--- src/rtl/common_types_pkg.sv ---
`default_nettype none
// ============================================================================
//  Module      : common_types_pkg
//  Description : Shared type definitions for the iterative divider controller.
//  Revision    : 1.0  - initial release
// ============================================================================
package common_types_pkg;

    // Controller states: accept, iterate, sign correction, hold result
    typedef enum logic [1:0] {
        IDLE   = 2'd0,
        DIVIDE = 2'd1,
        FIXUP  = 2'd2,
        DONE   = 2'd3
    } divider_pipe_state_t;

endpackage
`default_nettype wire

--- src/rtl/divider_pipe_ctrl_div_step.sv ---
`default_nettype none
// ============================================================================
//  Module      : div_step
//  Description : One radix-2 restoring division step (combinational).
//                Shifts the next dividend bit into the partial remainder,
//                trial-subtracts the divisor and retires one quotient bit
//                into the low end of the dividend shift register.
//  Revision    : 1.0  - initial release
// ============================================================================
module div_step #(
    parameter int WIDTH = 32
) (
    input  logic [WIDTH-1:0] rem_i,   // partial remainder, always < div_i
    input  logic [WIDTH-1:0] dvd_i,   // dividend bits (MSB next) / quotient bits
    input  logic [WIDTH-1:0] div_i,   // divisor magnitude
    output logic [WIDTH-1:0] rem_o,
    output logic [WIDTH-1:0] dvd_o
);

    logic [WIDTH:0] shift_rem;
    logic [WIDTH:0] trial;
    logic           q_bit;

    // Trial subtraction; a clear borrow bit means the divisor fits
    always_comb begin
        shift_rem = {rem_i, dvd_i[WIDTH-1]};
        trial     = shift_rem - {1'b0, div_i};
        q_bit     = ~trial[WIDTH];
        // Because rem_i < div_i, the restored or reduced remainder fits WIDTH bits
        rem_o     = q_bit ? trial[WIDTH-1:0] : shift_rem[WIDTH-1:0];
        dvd_o     = {dvd_i[WIDTH-2:0], q_bit};
    end

endmodule
`default_nettype wire

--- src/rtl/divider_pipe_ctrl.sv ---
`default_nettype none
// ============================================================================
//  Module      : divider_pipe_ctrl
//  Description : Iterative signed/unsigned restoring divider with a
//                valid/ready request side, valid/ready result side and a
//                flush that abandons the operation in flight. Retires UNROLL
//                quotient bits per cycle using a chain of div_step stages.
//  Revision    : 1.0  - initial release
// ============================================================================
module divider_pipe_ctrl
    import common_types_pkg::*;
#(
    parameter int WIDTH  = 32,   // operand width, >= 8 and even
    parameter int UNROLL = 1     // quotient bits per cycle: 1, 2 or 4
) (
    input  logic             clk,
    input  logic             nrst,
    input  logic             in_valid,
    output logic             in_ready,
    input  logic [WIDTH-1:0] a,
    input  logic [WIDTH-1:0] b,
    input  logic             is_signed,
    input  logic             flush,
    output logic             out_valid,
    input  logic             out_ready,
    output logic [WIDTH-1:0] q,
    output logic [WIDTH-1:0] r,
    output logic             div_by_zero,
    output logic             overflow
);

    localparam int               STEPS    = WIDTH / UNROLL;
    localparam int               CNT_W    = $clog2(STEPS);
    localparam logic [CNT_W-1:0] CNT_LAST = CNT_W'(STEPS - 1);
    localparam logic [WIDTH-1:0] MOST_NEG = {1'b1, {(WIDTH-1){1'b0}}};
    localparam logic [WIDTH-1:0] ALL_ONES = {WIDTH{1'b1}};

    // ------------------------------------------------------------------
    // State and datapath registers
    // ------------------------------------------------------------------
    divider_pipe_state_t state_q;
    logic [CNT_W-1:0]    cnt_q;        // remaining DIVIDE cycles minus one
    logic [WIDTH-1:0]    rem_q;        // partial remainder
    logic [WIDTH-1:0]    dvd_q;        // dividend shifting out, quotient shifting in
    logic [WIDTH-1:0]    dsr_q;        // divisor magnitude
    logic                neg_quo_q;    // quotient needs negation
    logic                neg_rem_q;    // remainder needs negation
    logic [WIDTH-1:0]    q_q;
    logic [WIDTH-1:0]    r_q;
    logic                dbz_q;
    logic                ovf_q;
    logic                in_ready_q;
    logic                out_valid_q;

    // Next-state values of the iteration registers from the step chain
    logic [WIDTH-1:0]    rem_d;
    logic [WIDTH-1:0]    dvd_d;

    // Accept-time decode of the request operands
    logic                a_neg;
    logic                b_neg;
    logic [WIDTH-1:0]    a_mag;
    logic [WIDTH-1:0]    b_mag;
    logic                b_zero;
    logic                is_ovf;

    // Classify the request and form operand magnitudes before latching
    always_comb begin
        a_neg  = is_signed & a[WIDTH-1];
        b_neg  = is_signed & b[WIDTH-1];
        // The most-negative dividend negates to itself, which is the correct
        // unsigned magnitude 2^(WIDTH-1)
        a_mag  = a_neg ? -a : a;
        b_mag  = b_neg ? -b : b;
        b_zero = (b == '0);
        // Only the signed most-negative / -1 case overflows; unsigned
        // all-ones divisors are ordinary divisions
        is_ovf = is_signed && (a == MOST_NEG) && (b == ALL_ONES);
    end

    // ------------------------------------------------------------------
    // UNROLL restoring steps chained within a single cycle
    // ------------------------------------------------------------------
    for (genvar gi = 0; gi < UNROLL; gi++) begin : g_step
        logic [WIDTH-1:0] rem_in;
        logic [WIDTH-1:0] dvd_in;
        logic [WIDTH-1:0] rem_out;
        logic [WIDTH-1:0] dvd_out;

        if (gi == 0) begin : g_first
            assign rem_in = rem_q;
            assign dvd_in = dvd_q;
        end else begin : g_next
            assign rem_in = g_step[gi-1].rem_out;
            assign dvd_in = g_step[gi-1].dvd_out;
        end

        div_step #(
            .WIDTH (WIDTH)
        ) u_div_step (
            .rem_i (rem_in),
            .dvd_i (dvd_in),
            .div_i (dsr_q),
            .rem_o (rem_out),
            .dvd_o (dvd_out)
        );
    end

    assign rem_d = g_step[UNROLL-1].rem_out;
    assign dvd_d = g_step[UNROLL-1].dvd_out;

    // ------------------------------------------------------------------
    // Controller FSM with registered handshake and result outputs
    // ------------------------------------------------------------------
    // Sequence the operation and hold every visible output in a register
    always_ff @(posedge clk) begin
        if (!nrst) begin
            state_q     <= IDLE;
            cnt_q       <= '0;
            rem_q       <= '0;
            dvd_q       <= '0;
            dsr_q       <= '0;
            neg_quo_q   <= 1'b0;
            neg_rem_q   <= 1'b0;
            q_q         <= '0;
            r_q         <= '0;
            dbz_q       <= 1'b0;
            ovf_q       <= 1'b0;
            in_ready_q  <= 1'b1;
            out_valid_q <= 1'b0;
        end else begin
            case (state_q)
                IDLE: begin
                    if (in_valid) begin
                        neg_quo_q  <= a_neg ^ b_neg;
                        neg_rem_q  <= a_neg;
                        in_ready_q <= 1'b0;
                        if (b_zero) begin
                            // Divide by zero resolves immediately
                            q_q         <= ALL_ONES;
                            r_q         <= a;
                            dbz_q       <= 1'b1;
                            ovf_q       <= 1'b0;
                            out_valid_q <= 1'b1;
                            state_q     <= DONE;
                        end else if (is_ovf) begin
                            // Signed overflow resolves immediately
                            q_q         <= a;
                            r_q         <= '0;
                            dbz_q       <= 1'b0;
                            ovf_q       <= 1'b1;
                            out_valid_q <= 1'b1;
                            state_q     <= DONE;
                        end else begin
                            rem_q   <= '0;
                            dvd_q   <= a_mag;
                            dsr_q   <= b_mag;
                            cnt_q   <= CNT_LAST;
                            dbz_q   <= 1'b0;
                            ovf_q   <= 1'b0;
                            state_q <= DIVIDE;
                        end
                    end
                end

                DIVIDE: begin
                    if (flush) begin
                        in_ready_q <= 1'b1;
                        state_q    <= IDLE;
                    end else begin
                        rem_q <= rem_d;
                        dvd_q <= dvd_d;
                        if (cnt_q == '0) begin
                            state_q <= FIXUP;
                        end else begin
                            cnt_q <= cnt_q - CNT_W'(1);
                        end
                    end
                end

                FIXUP: begin
                    if (flush) begin
                        in_ready_q <= 1'b1;
                        state_q    <= IDLE;
                    end else begin
                        // Quotient sign follows the operand signs; the
                        // remainder takes the sign of the dividend
                        q_q         <= neg_quo_q ? -dvd_q : dvd_q;
                        r_q         <= neg_rem_q ? -rem_q : rem_q;
                        out_valid_q <= 1'b1;
                        state_q     <= DONE;
                    end
                end

                DONE: begin
                    // Leave through IDLE so no request is taken in the
                    // same cycle the result is consumed
                    if (out_ready) begin
                        out_valid_q <= 1'b0;
                        in_ready_q  <= 1'b1;
                        state_q     <= IDLE;
                    end
                end

                default: begin
                    out_valid_q <= 1'b0;
                    in_ready_q  <= 1'b1;
                    state_q     <= IDLE;
                end
            endcase
        end
    end

    assign in_ready    = in_ready_q;
    assign out_valid   = out_valid_q;
    assign q           = q_q;
    assign r           = r_q;
    assign div_by_zero = dbz_q;
    assign overflow    = ovf_q;

endmodule
`default_nettype wire

--- config.mk ---
export PLATFORM = asap7
export DESIGN_NAME = divider_pipe_ctrl
export DESIGN_NICKNAME = d
export VERILOG_FILES = /design/src/rtl/common_types_pkg.sv /design/src/rtl/divider_pipe_ctrl_div_step.sv /design/src/rtl/divider_pipe_ctrl.sv
export SDC_FILE = /design/constraint.sdc
export NUM_CORES = 1
export LEC_CHECK = 0
export ABC_AREA = 0
export BUFFER_PORTS_ARGS = -buffer_cell BUFx2_ASAP7_75t_R
export CAP_MARGIN = 10
export CORE_MARGIN = 0.75
export CORE_UTILIZATION = 50
export CORNER = WC
export CTS_CLUSTER_DIAMETER = 40
export DETAILED_ROUTE_END_ITERATION = 10
export PLACE_DENSITY = 0.83
export SLEW_MARGIN = 20
export SYNTH_ARGS = -nofsm -noshare
export SYNTH_HDL_FRONTEND = slang
export SYNTH_SLANG_ARGS = --single-unit
--- constraint.sdc ---
# times in ps, capacitances in fF
create_clock -name clk -period 1310 [get_ports clk]
set_clock_uncertainty 20 [all_clocks]
set_input_delay 131 -clock clk [delete_from_list [all_inputs] [get_ports clk]]
set_output_delay 131 -clock clk [all_outputs]
set_load 0.5 [all_outputs]
==> results.ini, run 1 <==
[status]
status = finished clean

[sta]
fin_crit_ps = 860
worst_slack_ps = 450
hold_violations = 0
fin_setup_tns_ps = 0
timing.final.crit_share = 0.657
setup_viol = 0
tightestPinTransition_ps = 224
rsz0062_at_grt = false
fmax_mhz = 1160
maxSlewHeadroom = 0.300
slew_violations = 0

[die]
start_util = 0.507
die-area_um2 = 473
fp-row-count = 74
die_w_um = 21.8
die_h_um = 21.8
pin_count = 138
core_um2 = 405

[logic_synthesis]
yosysSeqAreaShare = 0.246
synth_nets = 1764
ys.flop_type = DFFHQNx1
yosys_warnings = 1
synthTopCellsByCount = BUFx2 (179), DFFHQNx1 (173), XNOR2x2 (134)
syn_inst = 1693
ys_async_sr_fraction = 0
yosysTopAreaCell = DFFHQNx1
ys_types = 42
synth_area_leaders = DFFHQNx1 (25%), XNOR2x2 (10%), OA211x2 (6.8%), BUFx2 (6.4%), AO221x1 (4.9%)
synth_top_area_frac = 0.246
avgSynthCellArea_um2 = 0.121
synthMostInstantiatedCell = BUFx2
synth.ff_latch_count = 173
syn_area_um2 = 205

[finish]
n_antenna_cell = 0
fin_nets = 1699
fill_cells = 1944
areaGrowthSynthToFinish_pct = 2.17
drive_above_1_share = 0.432

[worst_setup_path]
criticalPathCategory = flip-flop to flip-flop
r2r_start = g_step[0].rem_in[0]$_SDFFE_PN0P_
path_cells = INVx1 > FAx1 > INVx1 > MAJx2 > MAJx2 > AO21x1 > AOI221x1 > OA211x2 > XNOR2x2 > BUFx3 > OR3x1 > AO32x1
r2r-end = g_step[0].rem_in[14]$_SDFFE_PN0P_
critPathMaxStageDelay_ps = 120
startpoint_type = flip-flop
crit_path_start = g_step[0].rem_in[0]$_SDFFE_PN0P_
endpoint = g_step[0].rem_in[14]$_SDFFE_PN0P_
cp.arrival_ps = 949
r2r_slack_ps = 450
worstRegToRegCells = 12
crit_fanout = 34
cp_slowest_cell = BUFx3
crit_path_end_kind = flip-flop
required_ps = 1399

[clocking]
cts_resized = 0
cts_hold_buf = 0
htree_levels = 4
cts_made_buffers = 17
clock-sinks = 173
clockBufferDepth = 2
worstSkewPairLatency_ps = 133
clockRootBuffer = BUFx4
cts_tree = built
postCtsSetupBuffers = 0
clkTransAtPathRegs_ps = 26

[placement]
dp_hpwl_mm = 3.50
routabilityCongestion = 0.624
dpl_worst_slack_ps = 400
io_buffers = 137

[drt]
drtPass1Iterations = 4
drc = 0
ant_nets = 0
wire_per_inst_um = 2.53
avgViaCountPerCell = 8.51
via_count = 15200
drtIter0Drc = 529
wirelength_mm = 4.54

[power]
p_leak_nw = 2770
peakVddDrop_v = 0.00110
p_per_area_mw_per_mm2 = 2060

[grt]
grt_pass1_vias = 13400
grt_usage = 0.112
grt_max_degree = 65
grt_pass1_wl_mm = 6.95
overflow = 0

[min_path]
min_path_type = input port to flip-flop

[flow_run]
drv_cap = 0

## where the power goes
group | internal (W) | switching, W
logic | 0.0000811 | 0.0000708
registers | 0.000146 | 0.0000187
clock network | 0.0000601 | 0.0000521
total | 0.000288 | 0.000142
## metal layers
layer,track usage,routed length [um],up-vias
M5,0.0198,93,0
M2,0.267,1630,8173
M7,0,0,-
M6,0,0,0
M4,0.0358,623,100
M3,0.223,2190,1165
M1,-,-,5781
## through the flow
stage / hold slack [ps] / power [W] / instance area, um^2 / std cells / util
finish: 25.0 / 0.000432 / 210 / 1789 / 0.518
global route: 19.7 / 0.000444 / 210 / 1789 / 0.518
CTS: 24.3 / 0.000429 / 208 / 1783 / 0.515
detailed placement: 71.7 / 0.000320 / 202 / 1751 / 0.499
global placement: 69.7 / 0.000317 / 202 / 1749 / 0.498
floorplan: 66.3 / 0.000308 / 205 / 1693 / -
## how the worst min path moves through the flow
stage / start / endpoint / slack, ps / cells after the start
floorplan: dvd_q[13]$_SDFFE_PN0P_ / dvd_q[13]$_SDFFE_PN0P_ / 66 / 1
global placement: dvd_q[4]$_SDFFE_PN0P_ / dvd_q[4]$_SDFFE_PN0P_ / 70 / 1
detailed placement: dvd_q[4]$_SDFFE_PN0P_ / dvd_q[4]$_SDFFE_PN0P_ / 72 / 1
CTS: out_ready / out_valid$_SDFFE_PN0P_ / 24 / 3
global route: out_ready / out_valid$_SDFFE_PN0P_ / 20 / 3
finish: out_ready / out_valid$_SDFFE_PN0P_ / 25 / 3
## layout make-up
| cell class | count | area (um^2) | share of cell area |
|---|---|---|---|
| timing repair buffer | 157 | 12.5 | 0.0598 |
| inverter | 132 | 5.79 | 0.0276 |
| multi-input combinational | 1147 | 130 | 0.621 |
| sequential | 173 | 50.5 | 0.241 |
| clock inverter | 9 | 1.87 | 0.00890 |
| clock buffer | 23 | 4.52 | 0.0216 |
| tap | 148 | 4.32 | 0.0206 |
## cell families after synthesis
logic type	after synthesis	synth area share
xor gates and xnor gates	167	0.131
adders and majority gates	12	0.00803
DFF	173	0.246
and+or+nand+nor	457	0.204
AOI/OAI and AO/OA	511	0.291
buffers and inverters	373	0.120
## worst max-delay path, delay by kind of cell, from the launching register on
kind	cells	cell delay, ps
adder cells (fa/ha/maj)	3	136
XOR/XNOR	1	114
buffers and inverters	3	206
AO/OA/AOI/OAI	4	191
AND/OR/NAND/NOR	1	49
flip-flops	1	107
## layout by cell type (no fill, tap or decap), types with 60 or more instances in the layout
cell      count
NAND2x1      73
OR3x1        95
DFFHQNx1    171
OA211x2     120
AO21x1      106
INVx1       131
OA21x2       63
AO221x1      69
AND2x2      106
AND3x1       60
BUFx2       146
XNOR2x2     134
## registers in the layout (all words and copies together) (netlist names)
register and flops:
cnt_q 5, div_by_zero 1, dsr_q 32, dvd_q 32
g_step.rem_in 32, in_ready 1, neg_quo_q 1, neg_rem_q 1
out_valid 1, overflow 1, q 32, r 32
state_q 2
Power figures use the tool's default switching activity.
==> run 2, diff against run 1 <==
Settings changed: PLACE_DENSITY 0.83 to 0.85.
Clock period 1310 ps to 710 ps, I/O delays scaled along.
==> results.ini, run 2 (synthesis gave the netlist of run 1 again) <==
[finish]
multi_input_area_um2 = 130  ; unchanged
register_area_um2 = 50.5  ; unchanged
fin_nets = 1785  ; +5.1%
fill_cells = 1921  ; -1.2%
areaGrowthSynthToFinish_pct = 5.38
finalNonFillerCells = 1875  ; +4.8%
n_antenna_cell = 0  ; unchanged
drive_above_1_share = 0.461  ; +0.0294
final_cell_mix = BUFx2 (225), DFFHQNx1 (171), XNOR2x2 (134)
final_common_cell = BUFx2

[min_path]
hp-start = a[11]
min_path_type = input port to flip-flop
min_delay_worst_endpoint = dvd_q[11]$_SDFFE_PN0P_
whs_path_depth = 4  ; +1

[clocking]
cts_tree = built
clockBufferDepth = 2  ; unchanged
clockRootBuffer = BUFx4
clock-sinks = 173  ; unchanged
worstSkewPairLatency_ps = 132  ; about the same
htree_levels = 4  ; unchanged
cts_made_buffers = 17  ; unchanged
clkTransAtPathRegs_ps = 30  ; +4 ps

[worst_setup_path]
cp_slowest_cell = DFFHQNx1
r2r_slack_ps = 23  ; -426 ps
startpoint_type = flip-flop
cp.arrival_ps = 788  ; -161 ps
crit_fanout = 8  ; -76%
path_cells = INVx2 > NAND2x1 > FAx1 > INVx1 > MAJx2 > MAJx2 > AO21x1 > AOI221x1 > OA211x2 > XNOR2x2 > BUFx3 > OR5x1 > AO32x1
crit_path_end_kind = flip-flop
criticalPathCategory = flip-flop to flip-flop
critPathMaxStageDelay_ps = 94  ; -26 ps
required_ps = 811  ; -588 ps
r2r-end = g_step[0].rem_in[30]$_SDFFE_PN0P_
crit_family = compound AO/OA/AOI/OAI gates
cp_common_cell = MAJx2
path_depth = 13  ; +1
r2r_start = dsr_q[0]$_SDFFE_PN0P_
path_buf_inv = 3  ; unchanged
worstRegToRegCells = 13  ; +1

[power]
p_sw_w = 0.000273  ; +93%
p_leak_nw = 2890  ; +4.2%
peakVddDrop_v = 0.00218  ; +99%
internal_power_w = 0.000520  ; +81%
seq_power_share = 0.373  ; -0.010
clkPwrFrac = 0.250  ; -0.010
comb_power_share = 0.377  ; +0.020
sw_frac_of_total = 0.343  ; +0.0158
p_per_area_mw_per_mm2 = 3680  ; +79%

[drt]
wl_m4_um = 726  ; +17%
wl_m2_mm = 1.67  ; +2.8%
drtPass1Iterations = 4  ; unchanged
via_count = 15900  ; +4.4%
drc = 0  ; unchanged
avgViaCountPerCell = 8.47  ; -0.41%
drtIter0Drc = 569  ; +7.6%
wire_per_inst_um = 2.55  ; +0.67%
ant_nets = 0  ; unchanged
dr_wl_m3_mm = 2.31  ; +5.2%
wirelength_mm = 4.79  ; +5.5%

[die]
start_util = 0.507  ; unchanged
fp-row-count = 74  ; unchanged
pin_count = 138  ; unchanged
die-area_um2 = 473  ; unchanged
die_h_um = 21.8  ; unchanged
core_um2 = 405  ; unchanged
die_w_um = 21.8  ; unchanged

[sta]
slew_violations = 0  ; unchanged
rsz0062_at_grt = false
fin_setup_tns_ps = 0  ; unchanged
fmax_mhz = 1460  ; +25%
maxSlewHeadroom = 0.294  ; -0.00612
hold_violations = 0  ; unchanged
fin_crit_ps = 687  ; -174 ps
setup_viol = 0  ; unchanged
timing.final.crit_share = 0.968  ; +0.311
worst_slack_ps = 23.1  ; -426 ps
tightestPinTransition_ps = 226  ; +1.96 ps

[grt]
grt_pass1_vias = 13900  ; +4.1%
grt_pass1_wl_mm = 7.30  ; +5.0%
overflow = 0  ; unchanged
grt_usage = 0.118  ; +0.00597
grt_max_degree = 72  ; +11%

[placement]
io_buffers = 137  ; unchanged
dp_hpwl_mm = 3.70  ; +5.6%
routabilityCongestion = 0.618  ; -0.95%
dpl_worst_slack_ps = 7.46  ; -393 ps
place_inst = 1831  ; +4.6%

[flow_run]
drv_cap = 0  ; unchanged

[status]
status = finished clean

-- run 2: area by class of cell --
type / instances / share of cell area
Clock buffer: 18 / 0.0165
Sequential cell: 173 / 0.233
Multi-Input combinational cell: 1147 / 0.602
Clock inverter: 14 / 0.0152
Timing Repair Buffer: 243 / 0.0861
Tap cell: 148 / 0.0200
Inverter: 132 / 0.0269
-- run 2: worst max-delay path by stage --
| stage | from | end |
|---|---|---|
| 2_1_floorplan | dvd_q[1]$_SDFFE_PN0P_ | q[29]$_SDFFE_PN0P_ |
| 3_3_place_gp | dsr_q[0]$_SDFFE_PN0P_ | g_step[0].rem_in[5]$_SDFFE_PN0P_ |
| 3_5_place_dp | dsr_q[0]$_SDFFE_PN0P_ | g_step[0].rem_in[5]$_SDFFE_PN0P_ |
| 4_1_cts | dsr_q[0]$_SDFFE_PN0P_ | g_step[0].rem_in[5]$_SDFFE_PN0P_ |
| 5_1_grt | dsr_q[0]$_SDFFE_PN0P_ | g_step[0].rem_in[30]$_SDFFE_PN0P_ |
| 6_report | dsr_q[0]$_SDFFE_PN0P_ | g_step[0].rem_in[30]$_SDFFE_PN0P_ |
-- run 2: power groups by stage --
stage                     Clock [W]  Combinational, W  Sequential (W)
after CTS                  0.000199          0.000295        0.000297
after global routing       0.000207          0.000311        0.000299
final                      0.000199          0.000300        0.000297
after global placement            0          0.000289        0.000305
after detailed placement          0          0.000293        0.000305
after floorplan                   0          0.000267        0.000298
-- run 2: stage by stage --
step	power [W]	utilization	hold WS [ps]	instance area, um^2
global placement	0.000594	0.514	70.8	208
finish	0.000796	0.534	5.82	216
floorplan	0.000565	-	66.3	205
global route	0.000818	0.534	1.99	216
CTS	0.000791	0.532	0.117	215
detailed placement	0.000599	0.514	71.9	208
-- run 2: what timing repair did --
action	in CTS	in global routing
pin swaps	0	1
resized for setup	1	2
hold endpoints to repair	4	3
cloned	0	0
setup endpoints to repair	1	21
hold buffers	5	3
setup buffers	0	2
-- run 2: worst min-delay path, cell delays in order --
cell and delay, ps:
BUFx2 29, XNOR2x2 34, AO221x1 33, AOI21x1 13
-- run 2: routing by layer --
metal	GRT usage	vias to the layer above	part of all wire
M6	0	0	0
M4	0.0330	109	0.15
M2	0.288	8450	0.35
M5	0.0179	2	0.017
M7	0	-	0
M3	0.236	1372	0.48
M1	-	5953	-
==> run 3, diff against run 2 <==
Settings changed: CORE_UTILIZATION 50 to 46, PLACE_DENSITY 0.85 to 0.8.
==> results.ini, run 3 (synthesis gave the netlist of run 1 again) <==
[clocking]
htree_levels = 4  ; unchanged
clockBufferDepth = 2  ; unchanged
cts_made_buffers = 17  ; unchanged
clockRootBuffer = BUFx4
clkTransAtPathRegs_ps = 26  ; -4 ps
clock-sinks = 173  ; unchanged
postCtsSetupBuffers = 0  ; unchanged
cts_tree = built
worstSkewPairLatency_ps = 130  ; -2 ps

[die]
start_util = 0.469  ; -0.0385
fp-row-count = 77  ; +4.1%
die-area_um2 = 512  ; +8.1%
die_h_um = 22.6  ; +4.0%
die_w_um = 22.6  ; +4.0%
pin_count = 138  ; unchanged
core_um2 = 438  ; +8.2%

[sta]
fmax_mhz = 1440  ; -1.4%
hold_violations = 0  ; unchanged
worst_slack_ps = 13.3  ; -9.79 ps
rsz0062_at_grt = true
fin_crit_ps = 697  ; +9.79 ps
slew_violations = 0  ; unchanged
timing.final.crit_share = 0.981  ; +0.0138
maxSlewHeadroom = 0.291  ; -0.00334
setup_viol = 0  ; unchanged
tightestPinTransition_ps = 227  ; +1.07 ps

[finish]
n_antenna_cell = 0  ; unchanged
fill_cells = 2096  ; +9.1%
drive_above_1_share = 0.463  ; +0.00182
final_common_cell = BUFx2
fin_nets = 1789  ; +0.22%
areaGrowthSynthToFinish_pct = 5.43  ; about the same
final_cell_mix = BUFx2 (228), DFFHQNx1 (171), XNOR2x2 (134)
finalNonFillerCells = 1885  ; +0.53%

[drt]
via_count = 16000  ; +0.55%
wire_per_inst_um = 2.55  ; about the same
avgViaCountPerCell = 8.47  ; about the same
wirelength_mm = 4.81  ; +0.56%
drtIter0Drc = 610  ; +7.2%
drtPass1Iterations = 4  ; unchanged
ant_nets = 0  ; unchanged
drc = 0  ; unchanged

[worst_setup_path]
criticalPathCategory = flip-flop to flip-flop
critPathMaxStageDelay_ps = 93  ; about the same
cp_common_cell = MAJx2
cp_slowest_cell = DFFHQNx1
crit_path_end_kind = flip-flop
crit_fanout = 32  ; +24
cp.arrival_ps = 797  ; +9 ps
required_ps = 811  ; about the same
startpoint_type = flip-flop
path_cells = INVx2 > NAND2x1 > FAx1 > INVx1 > MAJx2 > MAJx2 > AO21x2 > AOI221x1 > OA211x2 > XNOR2x2 > BUFx12f > OR3x1 > AO32x1

[power]
p_per_area_mw_per_mm2 = 3740  ; +1.5%
peakVddDrop_v = 0.00208  ; -4.5%
p_leak_nw = 2910  ; +0.74%

[grt]
grt_usage = 0.111  ; -0.00717
grt_pass1_wl_mm = 7.31  ; +0.15%
overflow = 0  ; unchanged
grt_max_degree = 62  ; -14%
grt_pass1_vias = 13800  ; -0.66%

[placement]
io_buffers = 137  ; unchanged
routabilityCongestion = 0.623  ; +0.76%
dpl_worst_slack_ps = 15.6  ; +8.17 ps
dp_hpwl_mm = 3.77  ; +1.8%
place_inst = 1843  ; +0.66%

[flow_run]
drv_cap = 0  ; unchanged

[min_path]
min_path_type = input port to flip-flop

[status]
status = finished clean

## run 3: cell count changes in the layout (fill, tap and decap cells not counted), sizes merged
| cell | change |
|---|---|
| BUF | +10 |
| CKINVDC | -6 |
## run 3: final cells by class
cell class,count,area (um^2),share of cell area
Clock buffer,24,4.96,0.0229
Clock inverter,8,1.14,0.00526
Inverter,132,5.82,0.0269
Multi-Input combinational cell,1147,130,0.602
Sequential cell,173,50.5,0.233
Tap cell,154,4.49,0.0208
Timing Repair Buffer,247,19.3,0.0892
## run 3: worst paths after layout
check / cells past startpoint / to / start / slack [ps]
worst max-delay path: 13 / g_step[0].rem_in[19]$_SDFFE_PN0P_ / dsr_q[0]$_SDFFE_PN0P_ / 13
worst min-delay path: 4 / dvd_q[3]$_SDFFE_PN0P_ / a[3] / 7
worst max register to register: 13 / g_step[0].rem_in[19]$_SDFFE_PN0P_ / dsr_q[0]$_SDFFE_PN0P_ / 13
worst min register to register: 1 / dvd_q[13]$_SDFFE_PN0P_ / dvd_q[13]$_SDFFE_PN0P_ / 72
## run 3: critical path: cells and delay by family, from the launching register on
family / cells / cell delay, ps
xor gates and xnor gates: 1 / 70
DFF: 1 / 93
AOI/OAI and AO/OA: 4 / 170
adders and majority gates: 3 / 143
and+or+nand+nor: 2 / 78
buffers and inverters: 3 / 94
## run 3: where the power goes
group	internal, W	switching [W]
clock network	0.000119	0.0000915
logic	0.000155	0.000142
registers	0.000270	0.0000281
total	0.000544	0.000261
## run 3: through the flow
step / power, W / instance area [um^2] / utilization / TNS [ps] / hold slack (ps)
finish: 0.000808 / 216 / 0.494 / 0 / 7.31
detailed placement: 0.000600 / 209 / 0.477 / 0 / 72.6
global placement: 0.000596 / 209 / 0.477 / 0 / 70.9
global route: 0.000830 / 216 / 0.494 / -2.80 / 1.46
floorplan: 0.000565 / 205 / - / 0 / 66.3
CTS: 0.000805 / 215 / 0.492 / 0 / 0.567
## run 3: metal layers
metal  up-vias  wire, um  track usage
M7           -         0            0
M6           0         1            0
M5           4        90       0.0202
M4         116       715       0.0344
M3        1327      2240        0.213
M2        8566      1770        0.274
M1        5961         -            -
## run 3: repair_timing
| action | 4_1_cts | 5_1_grt |
|---|---|---|
| resized for setup | 0 | 6 |
| hold buffers | 5 | 1 |
| hold endpoints to repair | 4 | 1 |
| setup endpoints to repair | 0 | 23 |
